`config.mk`:
```
export PLATFORM = ihp-sg13g2
export DESIGN_NAME = mem_model_apb_arb
export DESIGN_NICKNAME = d
export VERILOG_FILES = /design/src/rtl/mem_model_apb_arb.sv
export SDC_FILE = /design/constraint.sdc
export NUM_CORES = 1
export LEC_CHECK = 0
export BUFFER_PORTS_ARGS = -buffer_cell sg13g2_buf_2
export CORE_UTILIZATION = 45
export CTS_BUF_LIST = sg13g2_buf_4 sg13g2_buf_8 sg13g2_buf_16
export DETAILED_ROUTE_END_ITERATION = 8
export GPL_TIMING_DRIVEN = 1
export MAX_ROUTING_LAYER = Metal4
export PLACE_DENSITY = 0.85
export REMOVE_ABC_BUFFERS = 1
export SLEW_MARGIN = 10
export SYNTH_ARGS = -nofsm -noshare
export SYNTH_HDL_FRONTEND = slang
export SYNTH_SLANG_ARGS = --single-unit
```
`constraint.sdc`:
```
create_clock -name clk -period 0.84 [get_ports clk]
set_clock_uncertainty 0.05 [all_clocks]
set_input_delay 0.042 -clock clk [delete_from_list [all_inputs] [get_ports clk]]
set_output_delay 0.042 -clock clk [all_outputs]
set_load 0.1 [all_outputs]
```
`src/rtl/mem_model_apb_arb.sv`:
```
// mem_model_apb_arb: two-requester round-robin APB arbiter; optional access timeout under MEM_MODEL_APB_ARB_TIMEOUT_EN.
module mem_model_apb_arb #(
  parameter int ADDRWIDTH      = 32,
  parameter int DATAWIDTH      = 32,
  parameter int TIMEOUT_CYCLES = 16
) (
  input  logic                   clk,
  input  logic                   rst,
  input  logic                   s0_psel,
  input  logic                   s0_penable,
  input  logic [ADDRWIDTH-1:0]   s0_paddr,
  input  logic                   s0_pwrite,
  input  logic [DATAWIDTH-1:0]   s0_pwdata,
  input  logic [DATAWIDTH/8-1:0] s0_pstrb,
  input  logic [2:0]             s0_pprot,
  output logic [DATAWIDTH-1:0]   s0_prdata,
  output logic                   s0_pready,
  output logic                   s0_pslverr,
  input  logic                   s1_psel,
  input  logic                   s1_penable,
  input  logic [ADDRWIDTH-1:0]   s1_paddr,
  input  logic                   s1_pwrite,
  input  logic [DATAWIDTH-1:0]   s1_pwdata,
  input  logic [DATAWIDTH/8-1:0] s1_pstrb,
  input  logic [2:0]             s1_pprot,
  output logic [DATAWIDTH-1:0]   s1_prdata,
  output logic                   s1_pready,
  output logic                   s1_pslverr,
  output logic                   m_psel,
  output logic                   m_penable,
  output logic                   m_pwrite,
  output logic [ADDRWIDTH-1:0]   m_paddr,
  output logic [DATAWIDTH-1:0]   m_pwdata,
  output logic [DATAWIDTH/8-1:0] m_pstrb,
  output logic [2:0]             m_pprot,
  input  logic [DATAWIDTH-1:0]   m_prdata,
  input  logic                   m_pready,
  input  logic                   m_pslverr
);
  typedef enum logic [1:0] {IDLE, SETUP, ACCESS, DONE} state_t;
  state_t state, state_next;
  logic grant, win, req_any, finish, expired, err;
  logic [DATAWIDTH-1:0] data;
  logic unused;
  assign unused = ^{s0_penable, s1_penable, TIMEOUT_CYCLES[0]};
  assign req_any = s0_psel | s1_psel;
  // grant doubles as the round-robin pointer: on a tie the other requester wins
  assign win = (s0_psel & s1_psel) ? ~grant : s1_psel;
`ifdef MEM_MODEL_APB_ARB_TIMEOUT_EN
  localparam int CW = $clog2(TIMEOUT_CYCLES + 1);
  logic [CW-1:0] cnt;
  always_ff @(posedge clk) cnt <= (rst || state != ACCESS) ? '0 : cnt + 1'b1;
  assign expired = cnt == CW'(TIMEOUT_CYCLES - 1);
`else
  assign expired = 1'b0;
`endif
  assign finish = state == ACCESS && (m_pready || expired);
  assign err = m_pready ? m_pslverr : 1'b1;
  assign data = m_pready ? m_prdata : '0;
  assign m_psel = state == SETUP || state == ACCESS;
  assign m_penable = state == ACCESS;
  always_comb begin
    state_next = state == IDLE   ? (req_any ? SETUP : IDLE) :
                 state == SETUP  ? ACCESS :
                 state == ACCESS ? (finish ? DONE : ACCESS) : IDLE;
  end
  always_ff @(posedge clk) state <= rst ? IDLE : state_next;
  always_ff @(posedge clk) begin
    if (rst) begin
      grant      <= 1'b1;
      m_pwrite   <= 1'b0;
      m_paddr    <= '0;
      m_pwdata   <= '0;
      m_pstrb    <= '0;
      m_pprot    <= '0;
      s0_prdata  <= '0;
      s1_prdata  <= '0;
      s0_pready  <= 1'b0;
      s1_pready  <= 1'b0;
      s0_pslverr <= 1'b0;
      s1_pslverr <= 1'b0;
    end else begin
      if (state == IDLE && req_any) begin
        grant    <= win;
        m_pwrite <= win ? s1_pwrite : s0_pwrite;
        m_paddr  <= win ? s1_paddr  : s0_paddr;
        m_pwdata <= win ? s1_pwdata : s0_pwdata;
        m_pstrb  <= win ? s1_pstrb  : s0_pstrb;
        m_pprot  <= win ? s1_pprot  : s0_pprot;
      end
      s0_pready  <= finish && !grant;
      s1_pready  <= finish && grant;
      s0_pslverr <= finish && !grant && err;
      s1_pslverr <= finish && grant && err;
      if (finish && !grant) s0_prdata <= data;
      if (finish && grant) s1_prdata <= data;
    end
  end
endmodule
```
Word level (Yosys, flattened, before mapping)

Cells that the tools add are included.

Bits in registers: 143
Bits of input ports: 184
Output and inout bits: 142
Word-level logic and storage cells: 40

Eq/ne operators: 2
Multiplexer cells: 13
Bitwise operators: 3
Reduce and logical (&&, ||, !) cells: 9

Operator list:

| operator                                                        | count |
|---|---|
| 32-bit two-way mux                                              | 3 |
| 1-bit logical AND                                               | 6 |
| 2-bit two-way mux                                               | 3 |
| 1-bit two-way mux                                               | 5 |
| 4-bit two-way mux                                               | 1 |
| 3-bit two-way mux                                               | 1 |
| 2-bit by 1-bit == test with 1-bit output, second input constant | 1 |
| 2-bit == test, second input constant                            | 1 |
| 2-bit zero test                                                 | 1 |
| 1-bit bitwise AND                                               | 1 |
| 1-bit zero test                                                 | 1 |
| 1-bit logical OR                                                | 1 |
| 1-bit NOT                                                       | 1 |
| 1-bit OR                                                        | 1 |

Logic depth before layout (Yosys ltp)

Gate-level depths: netlist of run 1.

Depth after elaboration: 6
Mapped depth: 6
Depth with buffers taken out: 3

Least setup slack after synthesis of run 1

No wires, ideal clock.

Path type: register to register
Start point: register state[0]
End point: register state[1]
Setup time: 124 ps
Arrival time: 1,117 ps
Data required time: 666 ps
Path slack: -451 ps
Stages on the path, launching flop included: 3
Path buffers: 0
Clock period less this slack: 1,291 ps
Cell sequence: dfrbpq_1 -> xor2_1 -> nor2b_1

Longest elaborated chain between the ends: 4
Elaborated cells on any way between the ends: 6
Classes of those cells: eq/ne: 2; mux: 3; reduce/logical: 1

Ends and longest elaborated chain:

| element                  | RTL line | RTL |
|---|---|---|
| start: declaration       | 41       | `state_t state, state_next;` |
| start signal: assignment | 67       | `always_ff @(posedge clk) state <= rst ? IDLE : state_next;` |
| 2-bit == test            | 65       | `state == ACCESS ? (finish ? DONE : ACCESS) : IDLE;` |
| 2-bit two-way mux        | 65       |  |
| 2-bit two-way mux        | 64       | `state == SETUP ? ACCESS :` |
| 2-bit two-way mux *      | 63       | `state_next = state == IDLE ? (req_any ? SETUP : IDLE) :` |

Mark *: on every way between the ends. The rest lies on a longest branch, timed or not.
A chain may end at the register's enable or synchronous reset.

Final worst setup path of run 1

Start point: register state[1]
End point: register m_pwdata[31]

Longest elaborated chain between the ends: 2

Ends and longest elaborated chain:

| element                | RTL line | RTL |
|---|---|---|
| 2-bit zero test        | 83       | `if (state == IDLE && req_any) begin` |
| 1-bit logical AND      | 83       |  |
| end signal: assignment | 87       | `m_pwdata <= win ? s1_pwdata : s0_pwdata;` |
| end: declaration       | 33       | `output logic [DATAWIDTH-1:0] m_pwdata,` |

Every way passes these cells.

==> results.yml, run 1 <==
detailed_routing:
  drt_pass1_iterations: 6
  drc: 0
  metal2_length_um: 30250
  wl_per_cell_um: 43.99
  num_vias: 11190
  vias_per_cell: 7.032
  ant_nets: 0
  metal3_wirelength_um: 27290
  drt_iter0_drc: 1995
  dr_wl_metal4_um: 12450
  wl_um: 69990
  top_layer: "Metal4"
logic_synthesis:
  ys_seq_area_share_pct: 49.86
  synth_cell_types: 25
  synth_comb_area_leader: "compound AO/OA/AOI/OAI gates"
  synth.area.mux_share_pct: 8.304
  synth_seq_cells: 143
  yosys.area_share.simple_pct: 12.06
  synth_area_mm2: 0.01405
  synth-compound-area-share_pct: 19.66
  netlist_instances: 779
  synth_xor_area_share_pct: 0.1033
  syn_area_per_cell_um2: 18.03
  synth_warnings: 1
layout:
  drive_gt1_share_pct: 38.72
  final_nets: 1762
  n_fill_cell: 666
  area_growth_pct: 91.50
  diodes: 0
  final_cell_count_no_fill: 1591
  utilization_pct: 87.83
floorplan:
  fp.dieArea_mm2: 0.04481
  io_pins: 326
  fp.dieW_um: 211.7
  taps: 0
  start_util_pct: 45.87
  rows: 46
  core_mm2: 0.03063
  die_h_um: 211.7
sta:
  whs_ns: -0.02770
  finalHoldViolCount: 1
  slew_viol_final: 0
  drv_fanout: 1
  max-slew-margin-rel_pct: 84.69
  fin_ws_ns: -0.5435
  max_slew.worst_pin.slew_ns: 0.3838
  finalSetupViolCount: 147
  period_share_pct: 164.7
  rsz0062_at_grt: "true"
  period_needed_ns: 1.384
  max_clock_freq_mhz: 722.8
clock_network:
  root_buffer: "buf_8"
  clock_latency_ns: 0.37
  clk_path_buf_depth: 3
  path_clk_slew_ns: 0.03
  cts_max_level: 5
  tritoncts: "built"
  numCtsBuffers: 49
  cts_sinks: 143
global_route:
  grt_pass1_vias: 10130
  grt_max_degree: 17
  grtUsageTotal_pct: 24.05
  grt_pass1_wl_um: 86050
  grt.overflow.total: 0
  antenna_found_initial: 0
placement:
  place_ws_ns: -0.2479
  place_congestion: 0.7340
  place_hpwl_um: 31810
  port_buffers: 323
  dp_cells: 1329
power_and_ir_drop:
  p_int_w: 0.02021
  swShare_pct: 30.14
  vdd_ir_drop_max_mv: 19.71
  power_leakage_nw: 655.7
  pwr-share-clk_pct: 29.5
  p_comb_share_pct: 32.8
  powerDensity_mw_per_mm2: 1075
  p_sw_w: 0.008720
  seqPwrFrac_pct: 37.6
worst_setup_path:
  cp_max_fo: 8
  cp-start-kind: "register"
  endpoint_kind: "register"
  cp_cell_sequence: "buf_1, or2_2, buf_8, buf_16, a221oi_1, a221oi_1"
  required_ns: 1.00
  critical_path_arrival_ns: 1.54
  critical_path_class: "register to register"
  cp_common_cell: "a221oi_1"
  crit_slowest_cell: "a221oi_1"
  cp_slowest_stage_delay_ns: 0.27
hold_path:
  hold_path.class: "input port to register"
run_status:
  violations: "negative hold slack, max-fanout violations, negative setup slack"
  outcome: "finished, violations left"
run:
  max_cap_violations: 0
## cell type report
cell class / instances / area, um^2 / area share [%]
timing repair buffer: 697 / 11030 / 41.00
sequential: 143 / 7181 / 26.69
multi-input combinational: 470 / 5665 / 21.05
clock buffer: 49 / 1504 / 5.591
tie: 143 / 1038 / 3.858
inverter: 74 / 404.6 / 1.504
clock inverter: 15 / 81.65 / 0.3035
## layer usage
layer	vias up	global-route usage [%]
Metal1	4386	-
Metal2	5341	43.18
Metal3	1461	24.26
Metal4	0	4.647
Metal5	-	-
## power by group through the flow
| stage | registers, W | clock network, W | logic, W |
|---|---|---|---|
| floorplan | 0.0129 | 0 | 0.00155 |
| finish | 0.0109 | 0.00854 | 0.00950 |
| CTS | 0.0105 | 0.00827 | 0.00772 |
| detailed placement | 0.0105 | 0 | 0.00621 |
| global route | 0.0109 | 0.00882 | 0.00966 |
| global placement | 0.0105 | 0 | 0.00614 |
## placed cells by master, fill, tap and decap left out
master         netlist  layout
o21ai_1             73      73
buf_16               2      35
nand3b_1             2       2
nor2b_2              1       1
a21oi_2              0       1
buf_2               56     222
nand3_1              2       2
inv_1               73      88
and2_2               0       1
nand2b_1             2       2
buf_4                8      29
tiehi                1     143
dlygate4sd3_1        0     176
nor2_1               7       3
nor2b_1             97      97
or2_2                1       2
mux2_1              61      61
inv_2                1       1
dfrbpq_2             0      97
nand2_2              0       1
mux2_2               3       3
a221oi_1           144     144
buf_1               19      65
and2_1              73      72
dfrbpq_1           143      46
nor2_2               0       4
xor2_1               1       1
buf_8                6     219
## through the flow
step | area, um^2 | setup TNS (ns) | power, W
global route | 26900 | -51.44 | 0.02939
CTS | 25560 | -20.40 | 0.02653
floorplan | 14090 | -148.77 | 0.01442
finish | 26900 | -41.31 | 0.02893
detailed placement | 19240 | -24.10 | 0.01673
global placement | 19230 | -21.82 | 0.01663
## kinds of logic (layout without fill, tap and decap cells)
kind of cell / after synthesis / count (layout)
compound gates: 218 / 218
simple gates: 187 / 187
mux: 64 / 64
buf+inv: 165 / 835
flops: 143 / 143
xor+xnor: 1 / 1
other cells: 1 / 143
## state kept, by name (all words and copies together), names as in the netlist
signal	cells
grant	1
m_paddr	32
m_pwrite	1
s0_prdata	32
s1_pslverr	1
s0_pready	1
s1_pready	1
m_pprot	3
s1_prdata	32
state	2
m_pwdata	32
s0_pslverr	1
m_pstrb	4
## worst paths after layout
| check | from | end | slack, ns | cells after the start |
|---|---|---|---|---|
| hold reg to reg | m_pwdata[12] | m_pwdata[12] | 0.27 | 2 |
| hold / removal | m_pready | state[0] | -0.03 | 5 |
| setup / recovery | state[1] | m_pwdata[31] | -0.54 | 6 |
| setup reg to reg | state[1] | m_pwdata[31] | -0.54 | 6 |
## worst max-delay path: cells and delay by family, from the launching register on
kind | cells | cell delay (ns)
AND/OR/NAND/NOR | 1 | 0.16
buffers and inverters | 3 | 0.28
AO/OA/AOI/OAI | 2 | 0.52
flip-flops | 1 | 0.19
## cell usage after synthesis
cell type / count / area, um^2
mux2_1: 61 / 1107
nor2b_2: 1 / 12.70
tiehi: 1 / 7.258
or2_2: 1 / 10.89
a21oi_1: 1 / 9.072
nand3b_1: 2 / 25.40
nand2b_1: 2 / 18.14
inv_2: 1 / 7.258
xor2_1: 1 / 14.52
buf_1: 19 / 137.9
or2_1: 1 / 9.072
buf_4: 8 / 116.1
dfrbpq_1: 143 / 7005
buf_16: 2 / 90.72
mux2_2: 3 / 59.88
a221oi_1: 144 / 2090
buf_8: 6 / 141.5
and2_1: 73 / 662.3
nor2_1: 7 / 50.80
o21ai_1: 73 / 662.3
nor2b_1: 97 / 880.0
inv_1: 73 / 397.4
buf_2: 56 / 508.0
nand2_1: 1 / 7.258
nand3_1: 2 / 18.14
## timing repair
item                                   4_1_cts  5_1_grt
hold buffers                               175        1
setup buffers                               14       13
setup endpoints to repair                  284      266
gates resized for setup                    256      208
gates cloned                                 0        0
endpoints found under the hold margin      139        2
pin swaps                                   41       59
Power figures use the tool's default switching activity.
==> run 2: changes to the inputs <==
==> constraint.sdc (replaced) <==
create_clock -name clk -period 0.84 [get_ports clk]
set_clock_uncertainty 0.05 [all_clocks]
set_input_delay 0.084 -clock clk [delete_from_list [all_inputs] [get_ports clk]]
set_output_delay 0.084 -clock clk [all_outputs]
set_load 0.1 [all_outputs]
==> run 2 against run 1 <==
The run ends with max-fanout violations, negative setup slack unresolved. Highest routed layer unchanged. Fmax increased by 1.3%. Cell count up 4.1%. Wire length is 15% higher. Register-to-register slack better by 0.02 ns. Final area rose by 10%. Via count rose by 7.0%. Hold slack improved by 0.029 ns. Largest cell class unchanged. Non-clock buffer count rose by 66.
==> results.yml, run 2 (synthesis gave the netlist of run 1 again) <==
layout:
  area_growth_pct: 110.8
  layout_common_cells: "217 x buf_2, 154 x buf_8, 152 x buf_1, 144 x a221oi_1, 143 x tiehi"
  utilization_pct: 96.70
  diodes: 0
  final_nets: 1828
  layout_commonest_cell: "buf_2"
  n_fill_cell: 334
  drive_gt1_share_pct: 40.92
worst_setup_path:
  critical_path_arrival_ns: 1.53
  cp_max_fo: 5
  required_ns: 1.01
  reg2reg_slack_ns: -0.53
  critical_path_class: "register to register"
  cp-start-kind: "register"
  endpoint_kind: "register"
placement:
  place_hpwl_um: 33090
  port_buffers: 323
  place_congestion: 0.7452
sta:
  slew_viol_final: 0
  max-slew-margin-rel_pct: 85.79
  fin_ws_ns: -0.5255
  rsz0062_at_grt: "true"
  finalSetupViolCount: 185
  max_clock_freq_mhz: 732.3
  finalHoldViolCount: 0
  period_share_pct: 162.6
  period_needed_ns: 1.366
  drv_fanout: 1
  max_slew.worst_pin.slew_ns: 0.3563
global_route:
  grt_pass1_vias: 10330
  grt.overflow.total: 0
  grt_max_degree: 17
  grtUsageTotal_pct: 25.06
  grt_pass1_wl_um: 88870
  antenna_found_initial: 0
clock_network:
  root_buffer: "buf_8"
  cts_sinks: 143
  clock_latency_ns: 0.39
  cts_max_level: 5
  path_clk_slew_ns: 0.04
  clk_path_buf_depth: 3
  numCtsBuffers: 49
  tritoncts: "built"
floorplan:
  fp.dieW_um: 211.7
  core_mm2: 0.03063
  fp.dieArea_mm2: 0.04481
  start_util_pct: 45.87
  io_pins: 326
  taps: 0
  die_h_um: 211.7
  rows: 46
detailed_routing:
  ant_nets: 0
  vias_per_cell: 7.223
  wl_um: 80380
  drt_pass1_iterations: 8
  num_vias: 11970
  wl_per_cell_um: 48.51
  drt_iter0_drc: 1905
  drc: 0
power_and_ir_drop:
  vdd_ir_drop_max_mv: 41.20
  p_total_w: 0.03116
  power_leakage_nw: 595.6
  powerDensity_mw_per_mm2: 1052
run_status:
  outcome: "finished, violations left"
  violations: "max-fanout violations, negative setup slack"
hold_path:
  hold_path.class: "input port to register"
run:
  max_cap_violations: 0
run 2: cell count changes in the layout (fill, tap and decap cells not counted):
cell	before	now
buf_1	65	152
buf_16	35	130
buf_2	222	217
buf_4	29	20
buf_8	219	154
dfrbpq_1	46	3
dfrbpq_2	97	140
dlygate4sd3_1	176	139
nor2_1	3	1
nor2_2	4	6
nor2b_1	97	96
nor2b_2	1	2
run 2: final timing paths:
path | from | endpoint | depth (start not counted)
setup / recovery | state[0] | m_pwdata[4] | 7
hold / removal | s1_pwdata[22] | m_pwdata[22] | 4
setup reg to reg | state[0] | m_pwdata[4] | 7
hold reg to reg | m_pprot[2] | m_pprot[2] | 2
run 2: repair_timing:
item | in CTS | in global routing
hold buffers | 138 | 1
resized for setup | 468 | 171
endpoints found under the hold margin | 138 | 1
endpoints found under the setup margin | 284 | 282
pin swaps | 67 | 56
setup buffers | 30 | 82
run 2: area by class of cell:
class | instances | area [um^2] | share of cell area (%)
clock buffer | 49 | 1504 | 5.078
clock inverter | 15 | 81.65 | 0.2757
timing repair buffer | 763 | 13660 | 46.11
multi-input combinational | 470 | 5675 | 19.16
sequential | 143 | 7259 | 24.51
inverter | 74 | 404.6 | 1.366
tie | 143 | 1038 | 3.504
run 2: report_power, final:
| group | switching, W | internal [W] | total (W) |
|---|---|---|---|
| Clock | 0.00320 | 0.00572 | 0.00891 |
| Sequential | 0.000690 | 0.0104 | 0.0111 |
| Combinational | 0.00576 | 0.00543 | 0.0112 |
run 2: critical path, cell delays in order, from the launching register on:
cell,delay [ns]
dfrbpq_2,0.21
buf_8,0.09
or2_2,0.17
buf_8,0.10
buf_16,0.08
buf_16,0.07
a221oi_1,0.23
a221oi_1,0.21
run 2: through the flow:
| stage | setup WS (ns) | instances | TNS (ns) | instance area, um^2 | hold WS (ns) |
|---|---|---|---|---|---|
| 5_1_grt | -0.5427 | 1657 | -60.66 | 29620 | 0.007149 |
| 6_report | -0.5255 | 1657 | -53.43 | 29620 | 0.001079 |
| 3_3_place_gp | -0.2314 | 1347 | -25.42 | 19440 | 0.2093 |
| 2_1_floorplan | -1.442 | 830 | -151.84 | 14090 | 0.08672 |
| 4_1_cts | -0.2735 | 1585 | -28.88 | 26620 | 0.00009687 |
| 3_5_place_dp | -0.6061 | 1353 | -35.85 | 19480 | 0.2109 |
run 2: routing by layer:
metal | global-route usage (%) | wire length, um | up-vias | part of all wire [%]
Metal5 | - | 0 | - | 0
Metal4 | 4.419 | 13670 | 0 | 17
Metal3 | 25.22 | 33290 | 1605 | 41
Metal2 | 45.50 | 33420 | 5837 | 42
Metal1 | - | - | 4527 | -
==> run 3: changes to the inputs <==
--- a/config.mk
+++ b/config.mk
@@ -5,7 +5,7 @@
 export SDC_FILE = /design/constraint.sdc
 export NUM_CORES = 1
 export LEC_CHECK = 0
-export BUFFER_PORTS_ARGS = -buffer_cell sg13g2_buf_2
+export BUFFER_PORTS_ARGS = -buffer_cell sg13g2_buf_4
 export CORE_UTILIZATION = 45
 export CTS_BUF_LIST = sg13g2_buf_4 sg13g2_buf_8 sg13g2_buf_16
 export DETAILED_ROUTE_END_ITERATION = 8
==> run 3 against run 2 <==
The run now fails in 5_1_grt. Area after synthesis unchanged. Synthesized cell count unchanged.
==> results.yml, run 3 <==
run_status:
  outcome: "did not finish"
  stop_stage: "5_1_grt"
  error: "[ERROR DPL-0038] Utilization greater than 100%, impossible to legalize"
logic_synthesis:
  synth_seq_cells: 143
  synth_cell_types: 25
  synth_top_area_share_pct: 49.86
  synthFlopType: "dfrbpq_1"
  yosys.area.top_type: "dfrbpq_1"
  ys_seq_area_share_pct: 49.86
  netlist_instances: 779
  synth_area_mm2: 0.01405
  synth_most_common_cell: "a221oi_1"
  synth_warnings: 1
  ys_top_cells_by_count: "144 x a221oi_1, 143 x dfrbpq_1, 97 x nor2b_1"
  syn_area_per_cell_um2: 18.03
  synthTopCellsByArea: "dfrbpq_1 50%, a221oi_1 15%, mux2_1 7.9%"
clock_network:
  root_buffer: "buf_8"
  cts_max_level: 5
  numCtsBuffers: 49
  clk_path_buf_depth: 3
  cts_sinks: 143
global_route:
  grt_max_degree: 17
floorplan:
  rows: 46
  start_util_pct: 45.87
  fp.dieW_um: 211.7
  die_h_um: 211.7
  io_pins: 326
sta:
  worst_path_end_type: "register data pin"
  worst_endpoint: "s0_prdata[26]$_SDFFE_PP0P_/D"
placement:
  place_congestion: 0.7396
  place_hpwl_um: 34320
  port_buffers: 323
  placed_area_mm2: 0.02125
[run 3: metrics by stage]
step	instances	setup slack, ns	TNS, ns	hold slack [ns]
floorplan	830	-1.442	-151.84	0.08672
global placement	1335	-0.1953	-18.71	0.2149
detailed placement	1337	-0.4649	-29.60	0.2070
CTS	1560	-0.2729	-24.82	-0.05302
[run 3: cell families after synthesis]
logic type / Yosys count / synth area share, %
XOR/XNOR: 1 / 0.1033
flip-flops: 143 / 49.86
buffers and inverters: 165 / 9.957
AO/OA/AOI/OAI: 218 / 19.66
AND/OR/NAND/NOR: 187 / 12.06
multiplexers: 64 / 8.304
other: 1 / 0.05166
[run 3: repair_timing]
action / 4_1_cts
hold buffers: 136
setup buffers: 23
gates resized for setup: 322
endpoints found under the hold margin: 140
pin swaps: 29
endpoints found under the setup margin: 283
==> run 4: changes to the inputs <==
--- a/config.mk
+++ b/config.mk
@@ -6,12 +6,10 @@
 export NUM_CORES = 1
 export LEC_CHECK = 0
 export BUFFER_PORTS_ARGS = -buffer_cell sg13g2_buf_4
-export CORE_UTILIZATION = 45
-export CTS_BUF_LIST = sg13g2_buf_4 sg13g2_buf_8 sg13g2_buf_16
+export CORE_UTILIZATION = 30
 export DETAILED_ROUTE_END_ITERATION = 8
 export GPL_TIMING_DRIVEN = 1
-export MAX_ROUTING_LAYER = Metal4
-export PLACE_DENSITY = 0.85
+export PLACE_DENSITY_LB_ADDON = 0.15
 export REMOVE_ABC_BUFFERS = 1
 export SLEW_MARGIN = 10
 export SYNTH_ARGS = -nofsm -noshare
==> constraint.sdc (replaced) <==
create_clock -name clk -period 1.1 [get_ports clk]
set_clock_uncertainty 0.05 [all_clocks]
set_input_delay 0.11 -clock clk [delete_from_list [all_inputs] [get_ports clk]]
set_output_delay 0.11 -clock clk [all_outputs]
set_load 0.1 [all_outputs]
==> run 4 against run 3 <==
The flow now finishes, with violations (max-fanout violations, negative setup slack).
==> results.yml, run 4 (synthesis gave the netlist of run 1 again) <==
run_status:
  outcome: "finished, violations left"
  violations: "max-fanout violations, negative setup slack"
worst_setup_path:
  cp_cell_sequence: "buf_8, xor2_1, buf_8"
  endpoint_kind: "output port"
  critical_path_class: "register to output port"
  cp-start-kind: "register"
  cp_max_fo: 3
  required_ns: 0.94
  cp_common_cell: "buf_8"
  cp_slowest_stage_delay_ns: 0.20
  crit_slowest_cell: "dfrbpq_2"
  critical_path_arrival_ns: 0.97
power_and_ir_drop:
  p_int_w: 0.01430
  pwr-share-clk_pct: 31.9
  power_leakage_nw: 1563
  vdd_ir_drop_max_mv: 19.14
  swShare_pct: 27.79
  seqPwrFrac_pct: 40.3
  powerDensity_mw_per_mm2: 808.0
  p_sw_w: 0.005506
  p_total_w: 0.01981
  p_comb_share_pct: 27.8
clock_network:
  path_clk_slew_ns: 0.03
  clock_latency_ns: 0.36
  clk_path_buf_depth: 3
  numCtsBuffers: 49
  cts_max_level: 5
  tritoncts: "built"
  root_buffer: "buf_8"
  cts_sinks: 143
layout:
  diodes: 0
  drive_gt1_share_pct: 31.68
  layout_commonest_cell: "buf_4"
  final_nets: 1686
  utilization_pct: 53.63
  layout_common_cells: "342 x buf_4, 144 x a221oi_1, 143 x tiehi, 140 x dfrbpq_1, 110 x dlygate4sd3_1"
  area_growth_pct: 74.53
  final_cell_count_no_fill: 1515
global_route:
  grtUsageTotal_pct: 8.801
  antenna_found_initial: 0
  grt_pass1_wl_um: 63620
  grt_max_degree: 17
  grt_pass1_vias: 8643
  grt.overflow.total: 0
placement:
  place_hpwl_um: 33890
  place_congestion: 0.5491
  port_buffers: 323
  dp_cells: 1336
  place_ws_ns: -0.09277
detailed_routing:
  drc: 0
  ant_nets: 0
  wl_um: 42220
  num_vias: 7864
  drt_pass1_iterations: 5
  vias_per_cell: 5.191
  drt_iter0_drc: 548
  wl_per_cell_um: 27.87
sta:
  slew_viol_final: 0
  finalHoldViolCount: 0
  rsz0062_at_grt: "true"
  max-slew-margin-rel_pct: 92.78
  drv_fanout: 1
  max_slew.worst_pin.slew_ns: 0.1812
  fin_ws_ns: -0.02586
  whs_ns: 0.02804
  max_clock_freq_mhz: 888.2
  period_needed_ns: 1.126
  period_share_pct: 102.4
  finalSetupViolCount: 10
floorplan:
  taps: 0
  die_h_um: 251.4
  rows: 56
  core_mm2: 0.04572
  fp.dieArea_mm2: 0.06320
  start_util_pct: 30.73
  io_pins: 326
  fp.dieW_um: 251.4
hold_path:
  hold_path.class: "input port to register"
run:
  max_cap_violations: 0
run 4: per-layer routing:
metal | GRT usage [%] | routed length (um) | vias to the layer above
Metal1 | - | - | 4238
Metal2 | 20.40 | 21040 | 3487
Metal3 | 15.24 | 20470 | 139
Metal4 | 0 | 712 | 0
Metal5 | 0 | 0 | -
run 4: metrics by stage:
stage | TNS [ns] | cell area, um^2
CTS | -0.04438 | 24200
floorplan | -116.57 | 14090
global placement | -0.1710 | 20720
global route | -1.973 | 24520
finish | -0.1342 | 24520
detailed placement | -1.294 | 20760
run 4: final timing paths:
path	from	end	slack [ns]	depth (start not counted)
max	state[0]	m_psel	-0.03	3
min	s1_paddr[23]	m_paddr[23]	0.03	4
max reg2reg	state[0]	m_pwdata[14]	-0.02	7
min reg2reg	m_pwdata[7]	m_pwdata[7]	0.25	2
run 4: repair_timing:
item	CTS	global route
endpoints found under the hold margin	140	0
pin swaps	0	28
gates cloned	0	0
setup buffers	0	5
hold buffers	110	0
gates resized for setup	11	46
setup endpoints to repair	21	105
run 4: power groups by stage:
stage	Sequential [W]	Clock, W	Combinational (W)
2_1_floorplan	0.00983	0	0.00118
3_3_place_gp	0.00803	0	0.00501
3_5_place_dp	0.00805	0	0.00503
4_1_cts	0.00799	0.00645	0.00534
5_1_grt	0.00803	0.00672	0.00582
6_report	0.00799	0.00632	0.00550
run 4: cell type report:
type,count,area (um^2)
Inverter,74,404.6
Clock inverter,15,81.65
Tie cell,143,1038
Sequential cell,143,7011
Multi-Input combinational cell,470,5654
Fill cell,2534,21200
Clock buffer,49,1504
Timing Repair Buffer,621,8827
run 4: critical path, delay by kind of cell, from the launching register on:
family	cells	cell delay (ns)
xor gates and xnor gates	1	0.17
buffers and inverters	2	0.24
DFF	1	0.20
